==> config.mk <==
export PLATFORM = asap7
export DESIGN_NAME = seg_scan_driver
export DESIGN_NICKNAME = d
export VERILOG_FILES = /design/src/rtl/seg_scan_driver.sv
export SDC_FILE = /design/constraint.sdc
export NUM_CORES = 1
export LEC_CHECK = 0
export ABC_CLOCK_PERIOD_IN_PS = 680
export BUFFER_PORTS_ARGS = -buffer_cell BUFx2_ASAP7_75t_R
export CORE_MARGIN = 2
export CORE_UTILIZATION = 56
export CORNER = BC
export CTS_CLUSTER_SIZE = 25
export DETAILED_ROUTE_END_ITERATION = 10
export PLACE_DENSITY = 0.75
export SYNTH_ARGS = -nofsm -noshare
export SYNTH_HDL_FRONTEND = slang
export SYNTH_SLANG_ARGS = --single-unit
==> constraint.sdc <==
# times in ps, capacitances in fF
create_clock -name clk -period 680 [get_ports clk]
set_clock_uncertainty 5 [all_clocks]
set_input_delay 136 -clock clk [delete_from_list [all_inputs] [get_ports clk]]
set_output_delay 136 -clock clk [all_outputs]
set_load 0.5 [all_outputs]
==> src/rtl/seg_scan_driver.sv <==
// Time-multiplexed scanner for a DIGITS-digit 7-segment display with a double-buffered value.
// Optional leading-zero blanking is compiled in when SEG_LZ_BLANK_EN is defined.
module seg_scan_driver #(
  parameter int CLK_DIV = 100000,
  parameter int DIGITS  = 4
) (
  input  logic                  clk,
  input  logic                  rst_n,
  input  logic                  wr_en,
  input  logic [4*DIGITS-1:0]   wr_data,
  input  logic [DIGITS-1:0]     dp_mask,
  output logic                  pend_full,
  output logic [3:0]            hex,
  output logic                  dp,
  output logic [DIGITS-1:0]     an
);

  localparam int W  = 4 * DIGITS;
  localparam int PW = (CLK_DIV > 1) ? $clog2(CLK_DIV) : 1;
  localparam int IW = (DIGITS > 1) ? $clog2(DIGITS) : 1;
  localparam logic [PW-1:0] PRE_MAX = PW'(CLK_DIV - 1);
  localparam logic [IW-1:0] IDX_MAX = IW'(DIGITS - 1);

  logic [PW-1:0] pre;
  logic [IW-1:0] idx;
  logic [IW-1:0] idx_next;
  logic          tick;
  logic          boundary;
  logic [W-1:0]  disp;
  logic [W-1:0]  pend;
  logic [W-1:0]  disp_next;
  logic          slot_blank;

  assign tick      = (pre == PRE_MAX);
  assign boundary  = tick && (idx == IDX_MAX);
  assign idx_next  = (idx == IDX_MAX) ? '0 : idx + 1'b1;
  // Value the display holds after this edge; outputs are built from it so the
  // first slot of a frame already shows a freshly committed value.
  assign disp_next = (boundary && pend_full) ? pend : disp;

`ifdef SEG_LZ_BLANK_EN
  logic [DIGITS-1:0] blank;
  logic              hi_zero;

  // Digit k is blank when it and every more significant nibble are zero.
  always_comb begin
    blank   = '0;
    hi_zero = 1'b1;
    for (int k = DIGITS - 1; k >= 1; k--) begin
      hi_zero  = hi_zero && (disp_next[4*k +: 4] == 4'h0);
      blank[k] = hi_zero;
    end
  end

  assign slot_blank = blank[idx_next];
`else
  assign slot_blank = 1'b0;
`endif

  always_ff @(posedge clk or negedge rst_n) begin
    if (!rst_n) begin
      pre <= '0;
    end else if (tick) begin
      pre <= '0;
    end else begin
      pre <= pre + 1'b1;
    end
  end

  always_ff @(posedge clk or negedge rst_n) begin
    if (!rst_n) begin
      idx <= IDX_MAX;
    end else if (tick) begin
      idx <= idx_next;
    end
  end

  // A write in the boundary cycle lands in pend after the old value commits,
  // so pend_full stays set in that case.
  always_ff @(posedge clk or negedge rst_n) begin
    if (!rst_n) begin
      disp      <= '0;
      pend      <= '0;
      pend_full <= 1'b0;
    end else begin
      disp <= disp_next;
      if (wr_en) begin
        pend      <= wr_data;
        pend_full <= 1'b1;
      end else if (boundary) begin
        pend_full <= 1'b0;
      end
    end
  end

  always_ff @(posedge clk or negedge rst_n) begin
    if (!rst_n) begin
      hex <= 4'h0;
      dp  <= 1'b0;
      an  <= '1;
    end else if (tick) begin
      if (slot_blank) begin
        hex <= 4'h0;
        dp  <= 1'b0;
        an  <= '1;
      end else begin
        hex <= disp_next[{idx_next, 2'b00} +: 4];
        dp  <= dp_mask[idx_next];
        an  <= ~(DIGITS'(1) << idx_next);
      end
    end
  end

endmodule
==> out/results.ini, run 1 <==
[setup_path]
critPathSlowestCell = DFFASRHQNx1
crit_cells = 5
cp.required_ps = 705
cp_top_family = simple AND/OR/NAND/NOR gates
worstSetupPathType = flip-flop to flip-flop
cp_max_fo = 17
worst_setup_path_start_kind = flip-flop
cp_common_cell = OR5x1
r2r_cells = 5
endpoint_kind = flip-flop
path_cells = OR5x1 -> OR5x1 -> OR3x2 -> NOR2x1 -> OA21x2
cp.arrival_ps = 322
max_stage_delay_ps = 57
worst-path-buf-inv = 0

[timing]
whs_ps = 32.73
fin_crit_sh_pct = 43.72
finalSetupViolCount = 0
tns_ps = 0
rsz0062_at_grt = no
fin_ws_ps = 382.7
hold_viol = 0
max_slew_margin_pct = 36.43
worst_pin_slew_ps = 203.4
timing.final.max_slew_violations = 0
fmax_mhz = 3363
fin_crit_ps = 297.3

[cells_and_area]
final_core_util_pct = 70.60
diodes = 0
final_cell_mix = DFFASRHQNx1, TIEHIx1, BUFx2
nets = 370
drive_gt1_share_pct = 30.68
synthToLayoutAreaGrowth_pct = 18.59
n_fill_cell = 353

[status]
status = finished clean

[global_routing]
grt_start_max_net_pins = 62
grt_usage_pct = 5.373
grt_pass1_wl_um = 1080
grt_pass1_vias = 2235
grt_remaining_overflow = 0

[floorplanning]
core_sq_um = 68.23
ios = 33
die_w_um = 12.52
dieArea_sq_um = 156.7
die-height_um = 12.52
rows = 30
initial_core_util_pct = 59.53

[yosys]
synth.area.top_cells = DFFASRHQNx1, AND2x2, AO21x1
synth_top_area_share_pct = 56.93
syn_inst = 254
synth.distinct_cells = 25
synthFlopType = DFFASRHQNx1
syn_area_per_cell_sq_um = 0.1599
synth_largest_area_cell = DFFASRHQNx1
synth_seq_cells = 61
async_flop_share_pct = 100.0
syn_area_sq_um = 40.62
seq_area_frac_synth_pct = 56.93
yosysWarnings = 1

[hold_path]
whs_path_depth = 1
hp-class = flip-flop to flip-flop

[clocking]
clkTransAtPathRegs_ps = 23
cts_tree = done
cts.root.buffer_cell = BUFx2
ctsResizeCount = 0
clockBufferDepth = 2
cts_made_buffers = 9
cts_hold_buf = 0
h-tree-depth = 3
clock_latency_ps = 45
clock_sinks = 61
cts_setup_buffers = 0

[pwr]
ir_worst_vdd_mv = 1.337
p_per_area_nw_per_um2 = 4279
p_leak_nw = 22.15
p_total_w = 0.0002061

[route]
avgRoutedWirePerCell_um = 1.566
via_count = 2443
antenna_left = 0
wl_um = 645
first_pass_iters = 4
vias_per_cell = 5.930
drtIter0Drc = 157
drc = 0

[placed_design]
io_buffers = 32
post-place-ws_ps = 390.0
dpl.hpwl_um = 472.4
gp_congestion = 0.5404

[run]
max-cap-violations = 0

cell families after synthesis:
family | after synthesis | synth area share [%]
flops | 61 | 56.93
xor+xnor | 9 | 3.553
compound gates | 61 | 16.37
simple gates | 80 | 17.62
other cells | 1 | 0.1077
buf+inv | 42 | 5.420
metrics by stage:
| stage | instance area (sq um) | instances |
|---|---|---|
| CTS | 48.17 | 412 |
| detailed placement | 46.52 | 396 |
| global route | 48.17 | 412 |
| global placement | 46.52 | 396 |
| finish | 48.17 | 412 |
| floorplan | 43.24 | 314 |
where the power goes:
group,leakage (nW),switching (W),total (W),internal (W)
logic,14.4,0.0000101,0.0000160,0.00000587
registers,6.50,0.00000267,0.0000910,0.0000884
clock network,1.23,0.0000485,0.0000991,0.0000506
total,22.2,0.0000613,0.000206,0.000145
synth_stat cells (3+ instances only):
| cell | count |
|---|---|
| DFFASRHQNx1 | 61 |
| INVx1 | 32 |
| AND2x2 | 19 |
| AO21x1 | 18 |
| NAND2x1 | 17 |
| NOR2x1 | 14 |
| OA21x2 | 12 |
| OR3x1 | 10 |
| AOI21x1 | 9 |
| OAI21x1 | 8 |
| BUFx2 | 7 |
| OA211x2 | 7 |
| OR2x2 | 7 |
| XNOR2x2 | 6 |
| AND3x1 | 5 |
| OA22x2 | 4 |
| OR4x1 | 4 |
| OR5x1 | 3 |
| XOR2x2 | 3 |
registers in the layout, indices dropped and copies added, names as in the netlist:
| signal | flops |
|---|---|
| an | 4 |
| disp | 16 |
| dp | 1 |
| hex | 4 |
| idx | 2 |
| pend | 16 |
| pend_full | 1 |
| pre | 17 |
path summary, 6_finish.rpt:
| path | startpoint | end | slack (ps) |
|---|---|---|---|
| worst max-delay path | pre[0] | disp[14] | 383 |
| worst min-delay path | pend[7] | disp[7] | 33 |
| worst max register to register | pre[0] | disp[14] | 383 |
| worst min register to register | pend[7] | disp[7] | 33 |
| max in group asynchronous | rst_n | an[2] | 479 |
| min in group asynchronous | rst_n | dp | 121 |
worst register-to-register path, stage delays in order (launching register included):
cell	delay, ps
DFFASRHQNx1	57
OR5x1	49
OR5x1	39
OR3x2	44
NOR2x1	58
OA21x2	32
metal layers:
metal / wire, um / GRT usage, % / up-vias
M5: 19 / 1.804 / 0
M2: 264 / 13.32 / 1327
M3: 274 / 8.582 / 141
M4: 86 / 3.107 / 16
M6: 0 / 0 / 0
M1: - / - / 959
M7: 0 / 0 / -
cell type report:
| class | instances | area (sq um) | share of cell area, % |
|---|---|---|---|
| Inverter | 32 | 1.400 | 2.906 |
| Sequential cell | 61 | 23.12 | 48.00 |
| Clock inverter | 2 | 0.1604 | 0.3329 |
| Tap cell | 60 | 1.750 | 3.632 |
| Clock buffer | 14 | 1.487 | 3.087 |
| Tie cell | 61 | 2.668 | 5.539 |
| Timing Repair Buffer | 32 | 2.333 | 4.843 |
| Multi-Input combinational cell | 150 | 15.25 | 31.66 |
Note: power is estimated with default switching activity, not from simulation.
==> run 2: changes to the inputs <==
ABC_AREA = 1   (was default)
ABC_CLOCK_PERIOD_IN_PS = 310   (was 680)
PLACE_DENSITY = 0.74   (was 0.75)
clock period = 310 ps   (was 680 ps; I/O delays follow)
==> run 2 against run 1 <==
Effect of this change: via count up 19%; synthesized area increased by 16%; die area up 11%; non-clock buffer count rose by 3.
==> out/results.ini, run 2 <==
[setup_path]
worst_setup_path_start_kind = flip-flop  ; unchanged
path_cells = NAND2x1 -> NOR2x1 -> NAND2x2 -> NOR3x2 -> NAND3x2 -> NOR2x1 -> OAI21x1 -> NAND2x1 -> NOR2x1 -> AOI21x1  ; was OR5x1 -> OR5x1 -> OR3x2 -> NOR2x1 -> OA21x2
endpoint_kind = flip-flop  ; unchanged
cp_max_fo = 16  ; was 17
cp.required_ps = 344  ; was 705 ps
max_stage_delay_ps = 64  ; was 57 ps
cp_common_cell = NOR2x1  ; was OR5x1
cp.arrival_ps = 283  ; was 322 ps
critPathSlowestCell = DFFASRHQNx1  ; unchanged
worstSetupPathType = flip-flop to flip-flop  ; unchanged

[cells_and_area]
largest_register = pre  ; unchanged
synthToLayoutAreaGrowth_pct = 16.41  ; was 18.59%
final_cell_mix = DFFASRHQNx1, TIEHIx1, NOR2x1  ; was DFFASRHQNx1, TIEHIx1, BUFx2
final_cell_area_sq_um = 54.70  ; was 48.17 sq um
drive_gt1_share_pct = 26.35  ; was 30.68%
nets = 424  ; was 370
largestRegisters = pre: 17 flops, disp: 16 flops, pend: 16 flops  ; unchanged
diodes = 0  ; unchanged
largest_register_ffs = 17  ; unchanged

[yosys]
synth_top_area_share_pct = 49.21  ; was 56.93%
syn_inst = 305  ; was 254
async_flop_share_pct = 100.0  ; unchanged
seq_area_frac_synth_pct = 49.21  ; was 56.93%
synth.area.top_cells = DFFASRHQNx1, NOR2x1, AO21x1  ; was DFFASRHQNx1, AND2x2, AO21x1
synthFlopType = DFFASRHQNx1  ; unchanged
yosysWarnings = 1  ; unchanged
syn_area_sq_um = 46.99  ; was 40.62 sq um
synth_seq_cells = 61  ; unchanged
synth_largest_area_cell = DFFASRHQNx1  ; unchanged
synth.most_common_cell = DFFASRHQNx1  ; unchanged
syn_area_per_cell_sq_um = 0.1541  ; was 0.1599 sq um
post_synth_most_frequent_cells = DFFASRHQNx1, NOR2x1, INVx1  ; was DFFASRHQNx1, INVx1, AND2x2
synth.distinct_cells = 31  ; was 25

[floorplanning]
ios = 33  ; unchanged
die-height_um = 13.16  ; was 12.52 um
initial_core_util_pct = 58.13  ; was 59.53%
die_w_um = 13.16  ; was 12.52 um
core_sq_um = 80.83  ; was 68.23 sq um
dieArea_sq_um = 173.2  ; was 156.7 sq um
rows = 33  ; was 30

[pwr]
ir_worst_vdd_mv = 2.354  ; was 1.337 mV
pwr-share-comb_pct = 7.4  ; was 7.8%
p_switching_w = 0.0001394  ; was 0.00006131 W
p_sw_share_pct = 30.63  ; was 29.74%
seqPwrFrac_pct = 43.8  ; was 44.2%
p_per_area_nw_per_um2 = 8317  ; was 4279 nW/um^2
p_leak_nw = 24.49  ; was 22.15 nW
clkPwrFrac_pct = 48.8  ; was 48.1%
p_int_w = 0.0003156  ; was 0.0001448 W

[timing]
max_slew_margin_pct = 46.73  ; was 36.43%
fin_crit_ps = 248.6  ; was 297.3 ps
worst_pin_slew_ps = 170.5  ; was 203.4 ps
tns_ps = 0  ; unchanged
hold_viol = 0  ; unchanged
timing.final.max_slew_violations = 0  ; unchanged
fin_crit_sh_pct = 80.19  ; was 43.72%
rsz0062_at_grt = no  ; unchanged
finalSetupViolCount = 0  ; unchanged
fin_ws_ps = 61.40  ; was 382.7 ps
fmax_mhz = 4023  ; was 3363 MHz

[route]
avgRoutedWirePerCell_um = 1.725  ; was 1.566 um
drtIter0Drc = 50  ; was 157
drc = 0  ; unchanged
via_count = 2904  ; was 2,443
first_pass_iters = 3  ; was 4
wl_um = 814  ; was 645 um
antenna_left = 0  ; unchanged
vias_per_cell = 6.153  ; was 5.930

[placed_design]
dpl_cell_area_sq_um = 53.06  ; was 46.52 sq um
dpl.hpwl_um = 603.6  ; was 472.4 um
post-place-ws_ps = 68.77  ; was 390.0 ps
gp_congestion = 0.5822  ; was 0.5404
io_buffers = 32  ; unchanged

[global_routing]
use_m2_pct = 14.89  ; was 13.32%
grt_start_max_net_pins = 45  ; was 62
use_m3_pct = 10.27  ; was 8.582%
grt_usage_pct = 5.846  ; was 5.373%
grtUsagem4_pct = 1.687  ; was 3.107%
grt_remaining_overflow = 0  ; unchanged
grt_pass1_vias = 2713  ; was 2,235
grt_pass1_wl_um = 1333  ; was 1080 um
top_usage_layer = M2  ; unchanged

[clocking]
clock_latency_ps = 45  ; about the same
cts.root.buffer_cell = BUFx2  ; unchanged
cts_made_buffers = 9  ; unchanged
clock_sinks = 61  ; unchanged
cts_tree = done  ; unchanged
ctsResizeCount = 0  ; unchanged
h-tree-depth = 3  ; unchanged
clkTransAtPathRegs_ps = 25  ; was 23 ps
cts_hold_buf = 0  ; unchanged
clockBufferDepth = 2  ; unchanged
cts_setup_buffers = 0  ; unchanged

[run]
max-cap-violations = 0  ; unchanged

[hold_path]
hp-class = input pin to flip-flop  ; was flip-flop to flip-flop

[status]
status = finished clean  ; unchanged

-- run 2: cell count changes in the layout (fill, tap and decap cells not counted), sizes merged, moves of 5 or more --
cell	change
OR3	-10
AOI21	+13
NAND2	+8
NOR2	+41
OA211	-7
OA21	-7
AND2	-12
XNOR2	-5
AO21	+12
OR2	+6
XOR2	+6
-- run 2: critical path: cells and delay by family, from the launching register on --
family	cells	cell delay [ps]
and+or+nand+nor	8	142
DFF	1	64
AOI/OAI and AO/OA	2	20
-- run 2: power groups by stage --
stage	clock network (W)	registers, W	logic (W)
2_1_floorplan	0	0.000205	0.0000206
3_3_place_gp	0	0.000205	0.0000329
5_1_grt	0.000232	0.000200	0.0000357
3_5_place_dp	0	0.000205	0.0000332
6_report	0.000222	0.000199	0.0000336
4_1_cts	0.000222	0.000199	0.0000334
-- run 2: kinds of logic (layout without fill, tap and decap cells) --
group,count (synthesis),in the layout,share of synthesized area (%)
AND/OR/NAND/NOR,117,117,25.91
buffers and inverters,45,86,5.678
flip-flops,61,61,49.21
AO/OA/AOI/OAI,71,71,15.70
other,1,61,0.09308
XOR/XNOR,10,10,3.413
-- run 2: final cells by class --
class                           instances  area (sq um)
Clock buffer                           14         1.487
Clock inverter                          2        0.1604
Fill cell                             446         26.13
Inverter                               35         1.589
Multi-Input combinational cell        198         21.16
Sequential cell                        61         23.12
Tap cell                               66         1.925
Tie cell                               61         2.668
Timing Repair Buffer                   35         2.595
-- run 2: through the flow --
step | instances | utilization [%] | hold WS, ps | total power (W)
after floorplan | 365 | - | 31.21 | 0.0002252
after global placement | 456 | 65.64 | 35.41 | 0.0002383
after detailed placement | 456 | 65.64 | 35.69 | 0.0002387
after CTS | 472 | 67.68 | 19.73 | 0.0004551
after global routing | 472 | 67.68 | 16.51 | 0.0004678
final | 472 | 67.68 | 20.51 | 0.0004550
-- run 2: path summary, 6_finish.rpt --
check	start	end	slack (ps)	cells past startpoint
min in group asynchronous	rst_n	pre[14]	30	1
max in group asynchronous	rst_n	disp[2]	190	2
worst min-delay path	wr_data[10]	pend[10]	21	2
worst min register to register	pre[0]	pre[0]	34	0
worst max register to register	pre[11]	hex[1]	61	10
worst max-delay path	pre[11]	hex[1]	61	10
-- run 2: per-layer routing --
metal | part of all wire (%) | wire [um] | vias up
M7 | 0 | 0 | -
M6 | 0 | 0 | 0
M5 | 2.5 | 20 | 0
M4 | 8.0 | 65 | 24
M3 | 46 | 374 | 157
M2 | 43 | 353 | 1628
M1 | - | - | 1095
==> run 3: changes to the inputs <==
ABC_CLOCK_PERIOD_IN_PS = 220   (was 310)
CORE_UTILIZATION = 54   (was 56)
PLACE_DENSITY = 0.75   (was 0.74)
clock period = 220 ps   (was 310 ps; I/O delays follow)
==> run 3 against run 2 <==
Effect of this change: via count grew 7.3%; combinational power rose by 64%; die area grew 2.6%; register-to-register slack got worse by 61 ps; first-iteration DRC count rose by 76%; non-clock buffer count is 64 higher; sequential share of layout area shrank 4.2 points.
==> out/results.ini, run 3 (synthesis results as in run 2) <==
[status]
status = finished clean  ; unchanged

[cells_and_area]
synthToLayoutAreaGrowth_pct = 29.14  ; was 16.41%
largestRegisters = pre: 17 flops, disp: 16 flops, pend: 16 flops  ; unchanged
drive_gt1_share_pct = 37.23  ; was 26.35%
diodes = 0  ; unchanged
final_core_util_pct = 73.76  ; was 67.68%
final_cell_mix = DFFASRHQNx1, TIEHIx1, BUFx2  ; was DFFASRHQNx1, TIEHIx1, NOR2x1
final_cell_area_sq_um = 60.68  ; was 54.70 sq um
nets = 488  ; was 424
largest_register_ffs = 17  ; unchanged
largest_register = pre  ; unchanged

[floorplanning]
core_sq_um = 82.27  ; was 80.83 sq um
die_w_um = 13.33  ; was 13.16 um
dieArea_sq_um = 177.6  ; was 173.2 sq um
ios = 33  ; unchanged
rows = 33  ; unchanged
die-height_um = 13.33  ; was 13.16 um
initial_core_util_pct = 57.11  ; was 58.13%

[setup_path]
worstSetupPathType = flip-flop to flip-flop  ; unchanged
cp_max_fo = 6  ; was 16
reg2reg_slack_ps = 0.4  ; was 61 ps
worst_setup_path_start_kind = flip-flop  ; unchanged
cp.arrival_ps = 247  ; was 283 ps
r2r_cells = 12  ; was 10
r2r-end = hex[0]  ; was hex[1]
cp-startpoint = pre[8]  ; was pre[11]
rr_startpoint = pre[8]  ; was pre[11]
cp.required_ps = 248  ; was 344 ps
endpoint_kind = flip-flop  ; unchanged

[pwr]
p_total_w = 0.0006557  ; was 0.0004550 W
p_switching_w = 0.0002054  ; was 0.0001394 W
pwr-share-comb_pct = 8.4  ; was 7.4%
ir_worst_vdd_mv = 2.762  ; was 2.354 mV
p_sw_share_pct = 31.32  ; was 30.63%
seqPwrFrac_pct = 42.8  ; was 43.8%
p_per_area_nw_per_um2 = 10810  ; was 8317 nW/um^2
p_int_w = 0.0004503  ; was 0.0003156 W
p_leak_nw = 32.49  ; was 24.49 nW
clkPwrFrac_pct = 48.8  ; about the same

[route]
drc = 0  ; unchanged
drtIter0Drc = 88  ; was 50
vias_per_cell = 5.812  ; was 6.153
route.m3.wl_um = 369  ; was 374 um
first_pass_iters = 2  ; was 3
antenna_left = 0  ; unchanged
via_count = 3115  ; was 2,904
wl_um = 834  ; was 814 um
avgRoutedWirePerCell_um = 1.556  ; was 1.725 um
m4_length_um = 85  ; was 65 um
wl_m2_um = 356  ; was 353 um

[clocking]
clockBufferDepth = 2  ; unchanged
clkTransAtPathRegs_ps = 25  ; about the same
cts_made_buffers = 9  ; unchanged
cts_tree = done  ; unchanged
h-tree-depth = 3  ; unchanged
clock_latency_ps = 46  ; was 45 ps
cts.root.buffer_cell = BUFx2  ; unchanged
clock_sinks = 61  ; unchanged

[global_routing]
grt_usage_pct = 5.925  ; was 5.846%
grt_start_max_net_pins = 34  ; was 45
grt_pass1_vias = 2804  ; was 2,713
grt_pass1_wl_um = 1373  ; was 1333 um
grt_remaining_overflow = 0  ; unchanged

[timing]
fin_ws_ps = 0.4096  ; was 61.40 ps
max_slew_margin_pct = 65.52  ; was 46.73%
timing.final.max_slew_violations = 0  ; unchanged
fin_crit_ps = 219.6  ; was 248.6 ps
fin_crit_sh_pct = 99.81  ; was 80.19%
rsz0062_at_grt = yes  ; was no
finalSetupViolCount = 0  ; unchanged
hold_viol = 0  ; unchanged
worst_pin_slew_ps = 110.3  ; was 170.5 ps
fmax_mhz = 4554  ; was 4023 MHz

[placed_design]
dpl_cell_area_sq_um = 55.59  ; was 53.06 sq um
post-place-ws_ps = -2.437  ; was 68.77 ps
dpl.hpwl_um = 614.5  ; was 603.6 um
io_buffers = 32  ; unchanged
gp_congestion = 0.5710  ; was 0.5822

[run]
max-cap-violations = 0  ; unchanged

[hold_path]
hp-class = input pin to async pin  ; was input pin to flip-flop

## run 3: changes by cell type in the layout (fill, tap and decap cells not counted), moves of 2 or more
| cell | previous run | this run |
|---|---|---|
| BUFx2 | 42 | 58 |
| BUFx12 | 1 | 3 |
| BUFx3 | 3 | 43 |
| BUFx6f | 0 | 5 |
| BUFx8 | 3 | 0 |
| NAND2x2 | 3 | 5 |
| NAND2x1 | 22 | 20 |
| BUFx4f | 0 | 2 |
## run 3: through the flow
stage	hold WS [ps]	cells	TNS, ps
6_report	13.43	536	0
3_5_place_dp	38.58	481	-2.437
3_3_place_gp	38.48	481	0
4_1_cts	0.2328	505	0
2_1_floorplan	13.21	365	-29.29
5_1_grt	9.326	536	-51.63
## run 3: layout make-up
cell class	instances	area, sq um
Tie cell	61	2.668
Clock buffer	12	1.356
Clock inverter	4	0.3208
Tap cell	66	1.925
Timing Repair Buffer	99	8.296
Multi-Input combinational cell	198	21.39
Inverter	35	1.604
Sequential cell	61	23.12
Fill cell	419	21.59
## run 3: timing repair
item / in CTS / in global routing
endpoints found under the setup margin: 7 / 8
pin swaps: 8 / 12
hold buffers: 0 / 17
gates cloned: 0 / 1
setup buffers: 8 / 13
endpoints found under the hold margin: 0 / 20
gates resized for setup: 3 / 3
## run 3: worst max path at each step
stage / cells past startpoint / slack, ps / to
floorplan: 10 / -6 / pre[14]
finish: 12 / 0.4 / hex[0]
CTS: 11 / 0.07 / hex[1]
global route: 12 / -8 / hex[2]
global placement: 12 / 3 / pre[16]
detailed placement: 12 / -2 / pre[16]
## run 3: critical path, cell delays in order (launching register included)
cell         delay (ps)
DFFASRHQNx1          51
INVx1                15
NOR2x1               11
NAND2x1              10
NOR2x1                8
NAND2x1              17
NOR3x2               14
BUFx3                20
AOI21x1              13
OAI21x1               9
NAND2x1              11
NOR2x1               11
AOI21x1               9
## run 3: per-layer routing
| layer | vias to the layer above | GRT usage (%) | part of all wire [%] |
|---|---|---|---|
| M5 | 0 | 1.996 | 2.6 |
| M1 | 1223 | - | - |
| M3 | 164 | 10.02 | 44 |
| M2 | 1704 | 14.97 | 43 |
| M7 | - | 0 | 0 |
| M6 | 0 | 0 | 0 |
| M4 | 24 | 2.305 | 10 |
## run 3: power groups by stage
stage	registers, W	clock network, W	logic, W
after floorplan	0.000288	0	0.0000290
after global placement	0.000289	0	0.0000472
after detailed placement	0.000289	0	0.0000477
after CTS	0.000281	0.000321	0.0000478
after global routing	0.000282	0.000337	0.0000585
final	0.000281	0.000320	0.0000550
